==> config.mk <==
export PLATFORM = asap7
export DESIGN_NAME = io_bus_master
export DESIGN_NICKNAME = d
export VERILOG_FILES = /design/src/rtl/io_bus_master.sv
export SDC_FILE = /design/constraint.sdc
export NUM_CORES = 1
export LEC_CHECK = 0
export BUFFER_PORTS_ARGS = -buffer_cell BUFx3_ASAP7_75t_R
export CAP_MARGIN = 20
export CORE_MARGIN = 2.5
export CORE_UTILIZATION = 54
export CORNER = BC
export DETAILED_ROUTE_END_ITERATION = 7
export GPL_ROUTABILITY_DRIVEN = 0
export HOLD_SLACK_MARGIN = 8.0
export PLACE_DENSITY = 0.9
export SYNTH_ARGS = -nofsm -noshare
export SYNTH_HDL_FRONTEND = slang
export SYNTH_SLANG_ARGS = --single-unit
export TNS_END_PERCENT = 10
==> constraint.sdc <==
# times in ps, capacitances in fF
create_clock -name clk -period 260 [get_ports clk]
set_input_delay 39 -clock clk [delete_from_list [all_inputs] [get_ports clk]]
set_output_delay 39 -clock clk [all_outputs]
set_load 0.5 [all_outputs]
==> src/rtl/io_bus_master.sv <==
// io_bus_master: CPU-side initiator for the memory-mapped IO bus.
// Takes one load / store / poll request at a time, drives the registered
// io_addr/io_data/io_write signals, waits out the peripheral read latency
// and returns a single-cycle completion pulse with the captured read data.
module io_bus_master #(
    parameter int ADDR_W       = 16,
    parameter int DATA_W       = 16,
    parameter int READ_LATENCY = 1,
    parameter int POLL_W       = 16
) (
    input  logic              clk,
    input  logic              rst,
    input  logic              req_valid,
    output logic              req_ready,
    input  logic              req_write,
    input  logic              req_poll,
    input  logic [ADDR_W-1:0] req_addr,
    input  logic [DATA_W-1:0] req_wdata,
    input  logic [DATA_W-1:0] req_mask,
    input  logic [DATA_W-1:0] req_match,
    input  logic [POLL_W-1:0] poll_limit,
    output logic              rsp_valid,
    output logic [DATA_W-1:0] rsp_rdata,
    output logic              rsp_timeout,
    output logic [ADDR_W-1:0] io_addr,
    output logic [DATA_W-1:0] io_data,
    output logic              io_write,
    input  logic [DATA_W-1:0] io_rdata
);

    // The wait counter counts down from READ_LATENCY to 0, so a READ_WAIT
    // pass lasts READ_LATENCY+1 cycles and samples io_rdata when it hits 0.
    localparam int              LAT_W    = $clog2(READ_LATENCY + 1);
    localparam logic [LAT_W-1:0] LAT_LOAD = LAT_W'(READ_LATENCY);

    typedef enum logic [1:0] {
        S_IDLE      = 2'd0,
        S_WRITE     = 2'd1,
        S_READ_WAIT = 2'd2,
        S_RESP      = 2'd3
    } state_t;

    state_t             r_state;
    state_t             w_state_next;

    logic [ADDR_W-1:0]  r_io_addr;
    logic [DATA_W-1:0]  r_io_data;
    logic [DATA_W-1:0]  r_mask;
    logic [DATA_W-1:0]  r_match;
    logic [POLL_W-1:0]  r_limit;
    logic [POLL_W-1:0]  r_attempt;
    logic [LAT_W-1:0]   r_lat_cnt;
    logic               r_poll;
    logic [DATA_W-1:0]  r_rsp_rdata;
    logic               r_rsp_timeout;

    logic               w_accept;
    logic               w_sample;
    logic               w_hit;
    logic               w_read_done;

    assign w_accept    = req_valid && (r_state == S_IDLE);
    assign w_sample    = (r_state == S_READ_WAIT) && (r_lat_cnt == '0);
    // Only bits selected by the mask take part in the poll comparison.
    assign w_hit       = ((io_rdata ^ r_match) & r_mask) == '0;
    // A read pass ends the transaction for a plain load, on a poll match,
    // or when the poll has used up its extra reads.
    assign w_read_done = w_sample && (!r_poll || w_hit || (r_attempt == r_limit));

    // State register.
    always_ff @(posedge clk) begin
        if (rst) begin
            r_state <= S_IDLE;
        end else begin
            r_state <= w_state_next;
        end
    end

    // Next-state logic.
    always_comb begin
        w_state_next = r_state;
        case (r_state)
            S_IDLE: begin
                if (w_accept) begin
                    w_state_next = req_write ? S_WRITE : S_READ_WAIT;
                end
            end
            S_WRITE: begin
                w_state_next = S_RESP;
            end
            S_READ_WAIT: begin
                if (w_read_done) begin
                    w_state_next = S_RESP;
                end
            end
            S_RESP: begin
                w_state_next = S_IDLE;
            end
            default: begin
                w_state_next = S_IDLE;
            end
        endcase
    end

    // Request capture, latency/attempt counters and response registers.
    always_ff @(posedge clk) begin
        if (rst) begin
            r_io_addr     <= '0;
            r_io_data     <= '0;
            r_mask        <= '0;
            r_match       <= '0;
            r_limit       <= '0;
            r_attempt     <= '0;
            r_lat_cnt     <= '0;
            r_poll        <= 1'b0;
            r_rsp_rdata   <= '0;
            r_rsp_timeout <= 1'b0;
        end else begin
            case (r_state)
                S_IDLE: begin
                    if (w_accept) begin
                        r_io_addr <= req_addr;
                        r_io_data <= req_wdata;
                        r_mask    <= req_mask;
                        r_match   <= req_match;
                        r_limit   <= poll_limit;
                        // A store never polls, whatever req_poll says.
                        r_poll    <= req_poll && !req_write;
                        r_attempt <= '0;
                        r_lat_cnt <= LAT_LOAD;
                    end
                end
                S_WRITE: begin
                    r_rsp_rdata   <= '0;
                    r_rsp_timeout <= 1'b0;
                end
                S_READ_WAIT: begin
                    if (r_lat_cnt != '0) begin
                        r_lat_cnt <= r_lat_cnt - 1'b1;
                    end else if (w_read_done) begin
                        r_rsp_rdata   <= io_rdata;
                        r_rsp_timeout <= r_poll && !w_hit;
                    end else begin
                        r_attempt <= r_attempt + 1'b1;
                        r_lat_cnt <= LAT_LOAD;
                    end
                end
                default: begin
                end
            endcase
        end
    end

    assign req_ready   = (r_state == S_IDLE);
    assign rsp_valid   = (r_state == S_RESP);
    assign rsp_rdata   = r_rsp_rdata;
    assign rsp_timeout = r_rsp_timeout;
    assign io_addr     = r_io_addr;
    assign io_data     = r_io_data;
    // The strobe comes straight from the state register, so it is glitch-free
    // and high only during the single WRITE cycle.
    assign io_write    = (r_state == S_WRITE);

endmodule

==> results of run 1 <==
-- metrics by stage --
stage / power [mW] / utilization, % / instances / hold WS [ps]
finish: 2.18 / 80.7 / 954 / 9.66
global route: 2.23 / 80.7 / 954 / 8.13
CTS: 2.17 / 79.5 / 932 / 8.02
detailed placement: 1.29 / 67.2 / 754 / 41.6
global placement: 1.28 / 67.2 / 754 / 41.1
floorplan: 1.16 / - / 538 / 34.8
-- state kept, by name (all words and copies together), names as in the netlist --
register / count
io_addr: 16
io_data: 16
r_attempt: 16
r_limit: 16
r_mask: 16
r_match: 16
rsp_rdata: 16
r_state: 2
r_lat_cnt: 1
r_poll: 1
rsp_timeout: 1
-- power by group through the flow --
| stage | sequential (mW) | clock, mW | combinational (mW) |
|---|---|---|---|
| 2_1_floorplan | 0.837 | 0 | 0.324 |
| 3_3_place_gp | 0.843 | 0 | 0.437 |
| 3_5_place_dp | 0.844 | 0 | 0.443 |
| 4_1_cts | 0.825 | 0.843 | 0.497 |
| 5_1_grt | 0.829 | 0.866 | 0.533 |
| 6_report | 0.826 | 0.844 | 0.514 |
-- worst max-delay path by stage --
stage	end	slack [ps]	depth (start not counted)
floorplan	r_attempt[13]	25	6
global placement	rsp_rdata[10]	19	8
detailed placement	rsp_rdata[11]	15	8
CTS	r_attempt[13]	16	6
global route	r_attempt[13]	7	6
finish	r_attempt[13]	12	6
-- worst min-delay path: stages --
cell and delay [ps]:
BUFx2 11, BUFx3 11, OA211x2 21
-- cell type report --
cell class / instances / area (um2) / share of cell area (%)
clock buffer: 24 / 4.81 / 4.51
clock inverter: 8 / 0.700 / 0.656
inverter: 71 / 3.12 / 2.92
multi-input combinational: 318 / 34.8 / 32.7
sequential: 117 / 34.1 / 32.0
tap: 84 / 2.45 / 2.30
timing repair buffer: 332 / 26.7 / 25.0
-- cells in the final DEF, fill, tap and decap left out, types with 2 or more instances in the layout --
| cell type | count |
|---|---|
| BUFx2 | 169 |
| BUFx3 | 163 |
| DFFHQNx1 | 117 |
| OA211x2 | 80 |
| INVx1 | 70 |
| NAND2x1 | 48 |
| OR2x2 | 40 |
| XNOR2x2 | 21 |
| AO22x1 | 18 |
| BUFx10 | 16 |
| AND3x1 | 12 |
| XOR2x2 | 12 |
| AO21x1 | 11 |
| NOR2x1 | 10 |
| OR3x1 | 10 |
| OA21x2 | 10 |
| AND2x2 | 6 |
| OAI22x1 | 6 |
| OAI21x1 | 6 |
| OR4x1 | 5 |
| AND4x1 | 5 |
| AO32x1 | 5 |
| INVx3 | 5 |
| BUFx12 | 3 |
| OR5x1 | 2 |
| AND5x1 | 2 |
| INVx6 | 2 |
| BUFx4f | 2 |
-- cells by family after synthesis --
logic type | after synthesis
AOI/OAI and AO/OA | 139
DFF | 117
buffers and inverters | 103
xor gates and xnor gates | 34
and+or+nand+nor | 145
-- layer usage --
layer / share of wire (%) / vias up / track usage, %
M7: 0 / - / 0
M2: 30 / 3387 / 16.9
M5: 7.7 / 2 / 4.57
M4: 11 / 145 / 3.62
M1: - / 2470 / -
M6: 0 / 2 / 0
M3: 51 / 473 / 19.8
-- repair_timing --
action / in CTS / in global routing
gates resized for setup: 0 / 0
hold buffers: 146 / 22
hold endpoints to repair: 99 / 22
setup buffers: 0 / 0
==> impl_metrics.py, run 1 <==
metrics = {
    "synthesis": {
        "synthesis.area_um2": 74.4,
        "post_synth_xor_area_fraction_pct": 7.35,
        "synthFlopType": "DFFHQNx1",
        "synthAdderAreaFrac_pct": 0,
        "synth_simple_gate_area_share_pct": 17.6,
        "synthDistinctLibCells": 31,
        "synth_seq_cells": 117,
        "yosysMostFrequentCell": "DFFHQNx1",
        "ys_seq_area_share_pct": 45.9,
        "synth_compound_area_share_pct": 21.8,
        "synth_area_leader_cell": "DFFHQNx1",
        "ys_warn_count": 1,
        "synth_common_cells": "117 x DFFHQNx1, 80 x OA211x2, 71 x INVx1, 49 x NAND2x1, 40 x OR2x2",
        "async_reset_ff_share_pct": 0,
        "syn_inst": 538,
        "synth_fp_nets": 639,
        "postSynthAreaPerCell_um2": 0.138,
        "synth_comb_area_leader": "compound AO/OA/AOI/OAI gates",
        "synth_area_leaders": "DFFHQNx1 46%, OA211x2 13%, NAND2x1 5.8%, OR2x2 4.7%, XNOR2x2 4.5%",
        "yosysTopAreaCellShare_pct": 45.9,
    },
    "route": {
        "num_vias": 6479,
        "wl_m3_mm": 1.14,
        "vias_per_cell": 6.79,
        "detail_route.wl_per_cell_um": 2.33,
        "dr.first_iter.drc_count": 196,
        "wl_m4_um": 241,
        "first_pass_iters": 4,
        "wl_m2_um": 676,
        "drc": 0,
        "drtAntennaViolNets": 0,
        "routed_wl_mm": 2.23,
    },
    "power": {
        "p_per_area_nw_per_um2": 20500,
        "p_leak_nw": 70.5,
        "power_switching_share_pct": 25.6,
        "combPwrFrac_pct": 23.5,
        "p_seq_share_pct": 37.8,
        "p_int_mw": 1.62,
        "clock_power_share_pct": 38.6,
        "p_switching_mw": 0.560,
        "ir_worst_vdd_uv": 8500,
    },
    "critical_path": {
        "arrival_ps": 295,
        "reg2reg_slack_ps": 12,
        "path_max_fanout": 4,
        "r2r_cells": 6,
        "end_kind": "register",
        "r2r-start": "r_attempt[4]",
        "reg2reg_to": "r_attempt[13]",
        "cp.required_ps": 308,
        "crit_path_start": "r_attempt[4]",
        "cp_slowest_stage_delay_ps": 45,
        "cp_cell_sequence": "OR5x1, OR5x1, OR3x1, OR4x2, OR3x1, AOI21x1",
        "path_buf_inv": 0,
        "slowest_stage": "DFFHQNx1",
        "worstSetupPathType": "register to register",
        "start_kind": "register",
        "crit_family": "simple AND/OR/NAND/NOR gates",
    },
    "sta": {
        "setup_violations": 0,
        "rsz0062_at_grt": "no",
        "setup_ws_ps": 12.5,
        "finClkSkew_ps": 6.07,
        "fmax_ghz": 4.04,
        "finalCriticalPeriod_ps": 248,
        "slew_violations": 0,
        "setup-tns-final_ps": 0,
        "worst_pin_slew_ps": 125,
        "maxSlewHeadroom_pct": 60.8,
        "hold_viol": 0,
        "final.period_utilization_pct": 95.2,
    },
    "cells_and_area": {
        "nFillCells": 463,
        "area_growth_syn_to_layout_pct": 43.5,
        "antenna-diode-count": 0,
        "drive_above_1_share_pct": 62.1,
        "final_cell_area_um2": 107,
        "num-nets-final": 958,
    },
    "die": {
        "die_area_um2": 280,
        "pin_count": 153,
        "die_w_um": 16.7,
        "row_count": 42,
        "dieHeight_um": 16.7,
        "core_area_um2": 132,
        "start_util_pct": 56.2,
    },
    "place": {
        "port_buffers": 152,
        "detailed_place_hpwl_mm": 1.42,
        "pre_cts_ws_ps": 15.1,
        "placed_cell_area_um2": 88.9,
    },
    "clocking": {
        "cts_tree": "built",
        "h-tree-depth": 4,
        "clk_pin_slew_worst_paths_ps": 11,
        "clk_latency_ps": 63,
        "cts_made_buffers": 17,
        "cts.sinks": 117,
        "root_buffer": "BUFx4",
        "clk_path_buf_depth": 2,
    },
    "outcome": {
        "status": "finished, final reports clean",
    },
    "worst_hold_path": {
        "hold_end": "r_limit[10]",
        "hp-start": "poll_limit[10]",
        "hold_depth": 3,
        "hold_class": "input port to register",
    },
    "grt": {
        "groute.usage.overall_pct": 9.25,
        "grt_pass1_vias": 6172,
        "grt_pass1_wl_mm": 3.29,
        "grt_max_degree": 73,
        "grt_overflow": 0,
    },
    "run": {
        "drv_cap": 0,
    },
}
Note: power is estimated with default switching activity, not from simulation.
==> inputs of run 2 (changes only) <==
RECOVER_POWER = 100   (was not set)
==> impl_metrics.py, run 2 (synthesis gave the netlist of run 1 again) <==
metrics = {
    "place": {
        "placed_cell_area_um2": 88.9,
        "detailed_place_hpwl_mm": 1.42,
        "pre_cts_ws_ps": 15.1,
        "port_buffers": 152,
        "placed_cells": 754,
    },
    "critical_path": {
        "path_buf_inv": 0,
        "crit_family": "simple AND/OR/NAND/NOR gates",
        "start_kind": "register",
        "cp_slowest_stage_delay_ps": 45,
        "arrival_ps": 297,
        "slowest_stage": "DFFHQNx1",
        "worstSetupPathType": "register to register",
        "end_kind": "register",
        "cp_cell_sequence": "OR5x1, OR5x1, OR3x1, OR4x1, OR3x1, AOI21x1",
        "path_max_fanout": 4,
        "cp.required_ps": 307,
    },
    "sta": {
        "fin_hold_ws_ps": 9.66,
        "slew_violations": 0,
        "fmax_ghz": 4.01,
        "maxSlewHeadroom_pct": 64.8,
        "finClkSkew_ps": 6.47,
        "hold_viol": 0,
        "setup_ws_ps": 10.5,
        "finalCriticalPeriod_ps": 249,
        "setup-tns-final_ps": 0,
        "worst_pin_slew_ps": 113,
        "final.period_utilization_pct": 96.0,
        "rsz0062_at_grt": "no",
        "setup_violations": 0,
    },
    "power": {
        "ir_worst_vdd_uv": 8390,
        "power_switching_share_pct": 25.7,
        "p_seq_share_pct": 38.1,
        "combPwrFrac_pct": 23.0,
        "p_int_mw": 1.61,
        "p_per_area_nw_per_um2": 20500,
        "p_leak_nw": 68.9,
        "p_switching_mw": 0.557,
        "total_power_mw": 2.17,
        "clock_power_share_pct": 38.9,
    },
    "cells_and_area": {
        "antenna-diode-count": 0,
        "final_cell_mix": "225 x BUFx2, 117 x DFFHQNx1, 107 x BUFx3",
        "layout_commonest_cell": "BUFx2",
        "num-nets-final": 958,
        "layoutNonFillerInstCount": 954,
        "nFillCells": 513,
        "area_growth_syn_to_layout_pct": 42.3,
        "final_cell_area_um2": 106,
        "drive_above_1_share_pct": 61.7,
        "fin_util_pct": 80.0,
    },
    "clocking": {
        "cts_tree": "built",
        "cts.sinks": 117,
        "cts_resized": 0,
        "h-tree-depth": 4,
        "clk_latency_ps": 63,
        "clk_path_buf_depth": 2,
        "hold_buffers": 146,
        "root_buffer": "BUFx4",
        "cts_made_buffers": 17,
        "cts_setup_buffers": 0,
        "clk_pin_slew_worst_paths_ps": 11,
    },
    "route": {
        "detail_route.wl_per_cell_um": 2.33,
        "routed_wl_mm": 2.23,
        "dr.first_iter.drc_count": 182,
        "num_vias": 6495,
        "first_pass_iters": 4,
        "drtAntennaViolNets": 0,
        "vias_per_cell": 6.81,
        "drc": 0,
    },
    "die": {
        "die_w_um": 16.7,
        "start_util_pct": 56.2,
        "die_area_um2": 280,
        "row_count": 42,
        "dieHeight_um": 16.7,
        "pin_count": 153,
        "core_area_um2": 132,
    },
    "outcome": {
        "status": "finished, final reports clean",
    },
    "grt": {
        "grt_pass1_vias": 6172,
        "grt_overflow": 0,
        "grt_max_degree": 73,
        "grt_pass1_wl_mm": 3.29,
        "groute.usage.overall_pct": 9.25,
    },
    "worst_hold_path": {
        "hold_class": "input port to register",
    },
    "run": {
        "drv_cap": 0,
    },
}
run 2: power by group through the flow:
stage	sequential (mW)	clock, mW	combinational (mW)
2_1_floorplan	0.837	0	0.324
3_3_place_gp	0.843	0	0.437
3_5_place_dp	0.844	0	0.443
4_1_cts	0.825	0.843	0.497
5_1_grt	0.829	0.866	0.518
6_report	0.826	0.842	0.499
run 2: path summary, 6_finish.rpt:
| path | from | to | slack [ps] | cells after the start |
|---|---|---|---|---|
| hold reg to reg | r_attempt[6] | r_attempt[6] | 42 | 1 |
| hold / removal | poll_limit[15] | r_limit[15] | 10 | 3 |
| setup reg to reg | r_attempt[4] | r_attempt[13] | 11 | 6 |
| setup / recovery | r_attempt[4] | r_attempt[13] | 11 | 6 |
run 2: worst min-delay path, cell delays in order:
cell     delay (ps)
BUFx2            11
BUFx3            12
OA211x2          21
run 2: layout make-up:
class | count | area, um2 | share of cell area (%)
multi-input cells | 318 | 34.8 | 32.9
clock buffers | 24 | 4.81 | 4.55
inverters | 71 | 3.12 | 2.95
repair buffers | 332 | 25.8 | 24.4
well taps | 84 | 2.45 | 2.32
clock inverters | 8 | 0.700 | 0.662
flip-flops and latches | 117 | 34.1 | 32.2
run 2: routing by layer:
layer / wire length, um / vias to the layer above / part of all wire, % / GRT usage, %
M7: 0 / - / 0 / 0
M1: - / 2470 / - / -
M3: 1140 / 488 / 51 / 19.8
M2: 674 / 3388 / 30 / 16.9
M5: 172 / 4 / 7.7 / 4.57
M4: 241 / 145 / 11 / 3.62
M6: 0 / 0 / 0 / 0
==> inputs of run 3 (changes only) <==
CORE_MARGIN = 1.2   (was 2.5)
SKIP_CTS_REPAIR_TIMING = 1   (was not set)
==> impl_metrics.py, run 3 (synthesis gave the netlist of run 1 again) <==
metrics = {
    "cells_and_area": {
        "area_growth_syn_to_layout_pct": 42.5,
        "antenna-diode-count": 0,
        "final_cell_area_um2": 106,
        "layout_commonest_cell": "BUFx2",
        "nFillCells": 548,
        "multi_input_comb_area_um2": 34.8,
        "num-nets-final": 948,
        "drive_above_1_share_pct": 61.2,
        "ff_latch_area_um2": 34.1,
        "final_cell_mix": "217 x BUFx2, 117 x DFFHQNx1, 105 x BUFx3",
    },
    "route": {
        "detail_route.wl_per_cell_um": 2.16,
        "wl_m2_um": 628,
        "routed.top_layer": "M5",
        "num_vias": 6363,
        "wl_m4_um": 211,
        "wl_m3_mm": 1.06,
        "vias_per_cell": 6.74,
        "first_pass_iters": 4,
        "routed_wl_mm": 2.04,
        "drtAntennaViolNets": 0,
        "dr.first_iter.drc_count": 163,
        "drc": 0,
    },
    "grt": {
        "grt_pass1_wl_mm": 2.55,
        "groute.usage.overall_pct": 10.2,
        "grt_overflow": 0,
        "grt_pass1_vias": 5355,
        "grt_max_degree": 95,
    },
    "clocking": {
        "root_buffer": "BUFx4",
        "cts.sinks": 117,
        "cts_tree": "built",
        "clk_latency_ps": 62,
        "clk_pin_slew_worst_paths_ps": 11,
        "cts_made_buffers": 17,
        "clk_path_buf_depth": 2,
        "h-tree-depth": 4,
    },
    "run": {
        "drv_cap": 0,
    },
    "worst_hold_path": {
        "hold_class": "input port to register",
        "hold_depth": 2,
        "hold_end": "io_addr[10]",
        "hp-start": "req_addr[10]",
    },
    "sta": {
        "hold_viol": 17,
        "setup-tns-final_ps": 0,
        "finalCriticalPeriod_ps": 246,
        "slew_violations": 0,
        "final.period_utilization_pct": 94.5,
        "fin_hold_ws_ps": -2.98,
        "finClkSkew_ps": 4.50,
        "rsz0062_at_grt": "no",
        "maxSlewHeadroom_pct": 48.8,
        "fmax_ghz": 4.07,
        "setup_violations": 0,
        "worst_pin_slew_ps": 164,
    },
    "power": {
        "p_seq_share_pct": 36.0,
        "combPwrFrac_pct": 21.6,
        "p_switching_mw": 0.555,
        "total_power_mw": 2.29,
        "clock_power_share_pct": 42.4,
        "p_per_area_nw_per_um2": 21700,
        "power_switching_share_pct": 24.2,
        "p_leak_nw": 69.4,
        "p_int_mw": 1.74,
        "ir_worst_vdd_uv": 9890,
    },
    "outcome": {
        "status": "finished with violations",
        "violations": "hold timing",
    },
    "die": {
        "start_util_pct": 56.2,
        "row_count": 42,
        "core_area_um2": 132,
        "pin_count": 153,
        "die_w_um": 14.1,
        "dieHeight_um": 14.1,
        "die_area_um2": 200,
    },
    "critical_path": {
        "r2r_cells": 6,
        "path_max_fanout": 4,
        "reg2reg_to": "r_attempt[13]",
        "r2r-start": "r_attempt[4]",
        "cp.required_ps": 309,
        "start_kind": "register",
        "reg2reg_slack_ps": 14,
        "worstSetupPathType": "register to register",
        "arrival_ps": 295,
        "end_kind": "register",
    },
    "place": {
        "detailed_place_hpwl_mm": 1.24,
        "placed_cell_area_um2": 89.0,
        "port_buffers": 152,
    },
}
## run 3: cell count changes in the layout (fill, tap and decap cells not counted), sizes merged
cell,delta
BUF,-8
INV,-2
## run 3: worst max-delay path by stage
stage | from | to | slack [ps] | cells after the start
detailed placement | io_rdata[2] | rsp_rdata[2] | 15 | 8
global route | r_attempt[4] | r_attempt[13] | 7 | 6
finish | r_attempt[4] | r_attempt[13] | 14 | 6
CTS | r_attempt[4] | r_attempt[13] | 18 | 6
global placement | io_rdata[2] | rsp_rdata[10] | 20 | 8
floorplan | r_attempt[0] | r_attempt[13] | 25 | 6
## run 3: layer usage
layer	global-route usage, %	vias up
M1	-	2450
M2	19.9	3282
M3	20.4	498
M4	3.89	133
M5	5.62	0
M6	0	0
M7	0	-
## run 3: power by group through the flow
| stage | logic, mW | clock network [mW] | registers, mW |
|---|---|---|---|
| after floorplan | 0.324 | 0 | 0.837 |
| after global placement | 0.435 | 0 | 0.843 |
| after detailed placement | 0.441 | 0 | 0.843 |
| after CTS | 0.444 | 0.971 | 0.825 |
| after global routing | 0.512 | 0.997 | 0.828 |
| final | 0.495 | 0.973 | 0.826 |
## run 3: metrics by stage
| step | setup WS [ps] | utilization (%) | hold WS, ps | cells |
|---|---|---|---|---|
| 2_1_floorplan | 24.7 | - | 34.8 | 538 |
| 3_3_place_gp | 19.5 | 67.3 | 41.1 | 753 |
| 3_5_place_dp | 14.8 | 67.3 | 41.1 | 753 |
| 4_1_cts | 17.7 | 72.1 | -10.1 | 785 |
| 5_1_grt | 7.06 | 80.1 | -6.56 | 944 |
| 6_report | 14.4 | 80.1 | -2.98 | 944 |
## run 3: area by class of cell
| type | instances | share of cell area [%] |
|---|---|---|
| Multi-Input combinational cell | 318 | 32.8 |
| Tap cell | 84 | 2.31 |
| Clock buffer | 26 | 5.59 |
| Clock inverter | 6 | 0.468 |
| Sequential cell | 117 | 32.2 |
| Inverter | 71 | 2.93 |
| Timing Repair Buffer | 322 | 23.7 |
## run 3: worst max-delay path, cell delays in order, from the launching register on
cell and delay, ps:
DFFHQNx1 45, OR5x1 44, OR5x1 43, OR3x1 28, OR4x1 38, OR3x1 26, AOI21x1 9
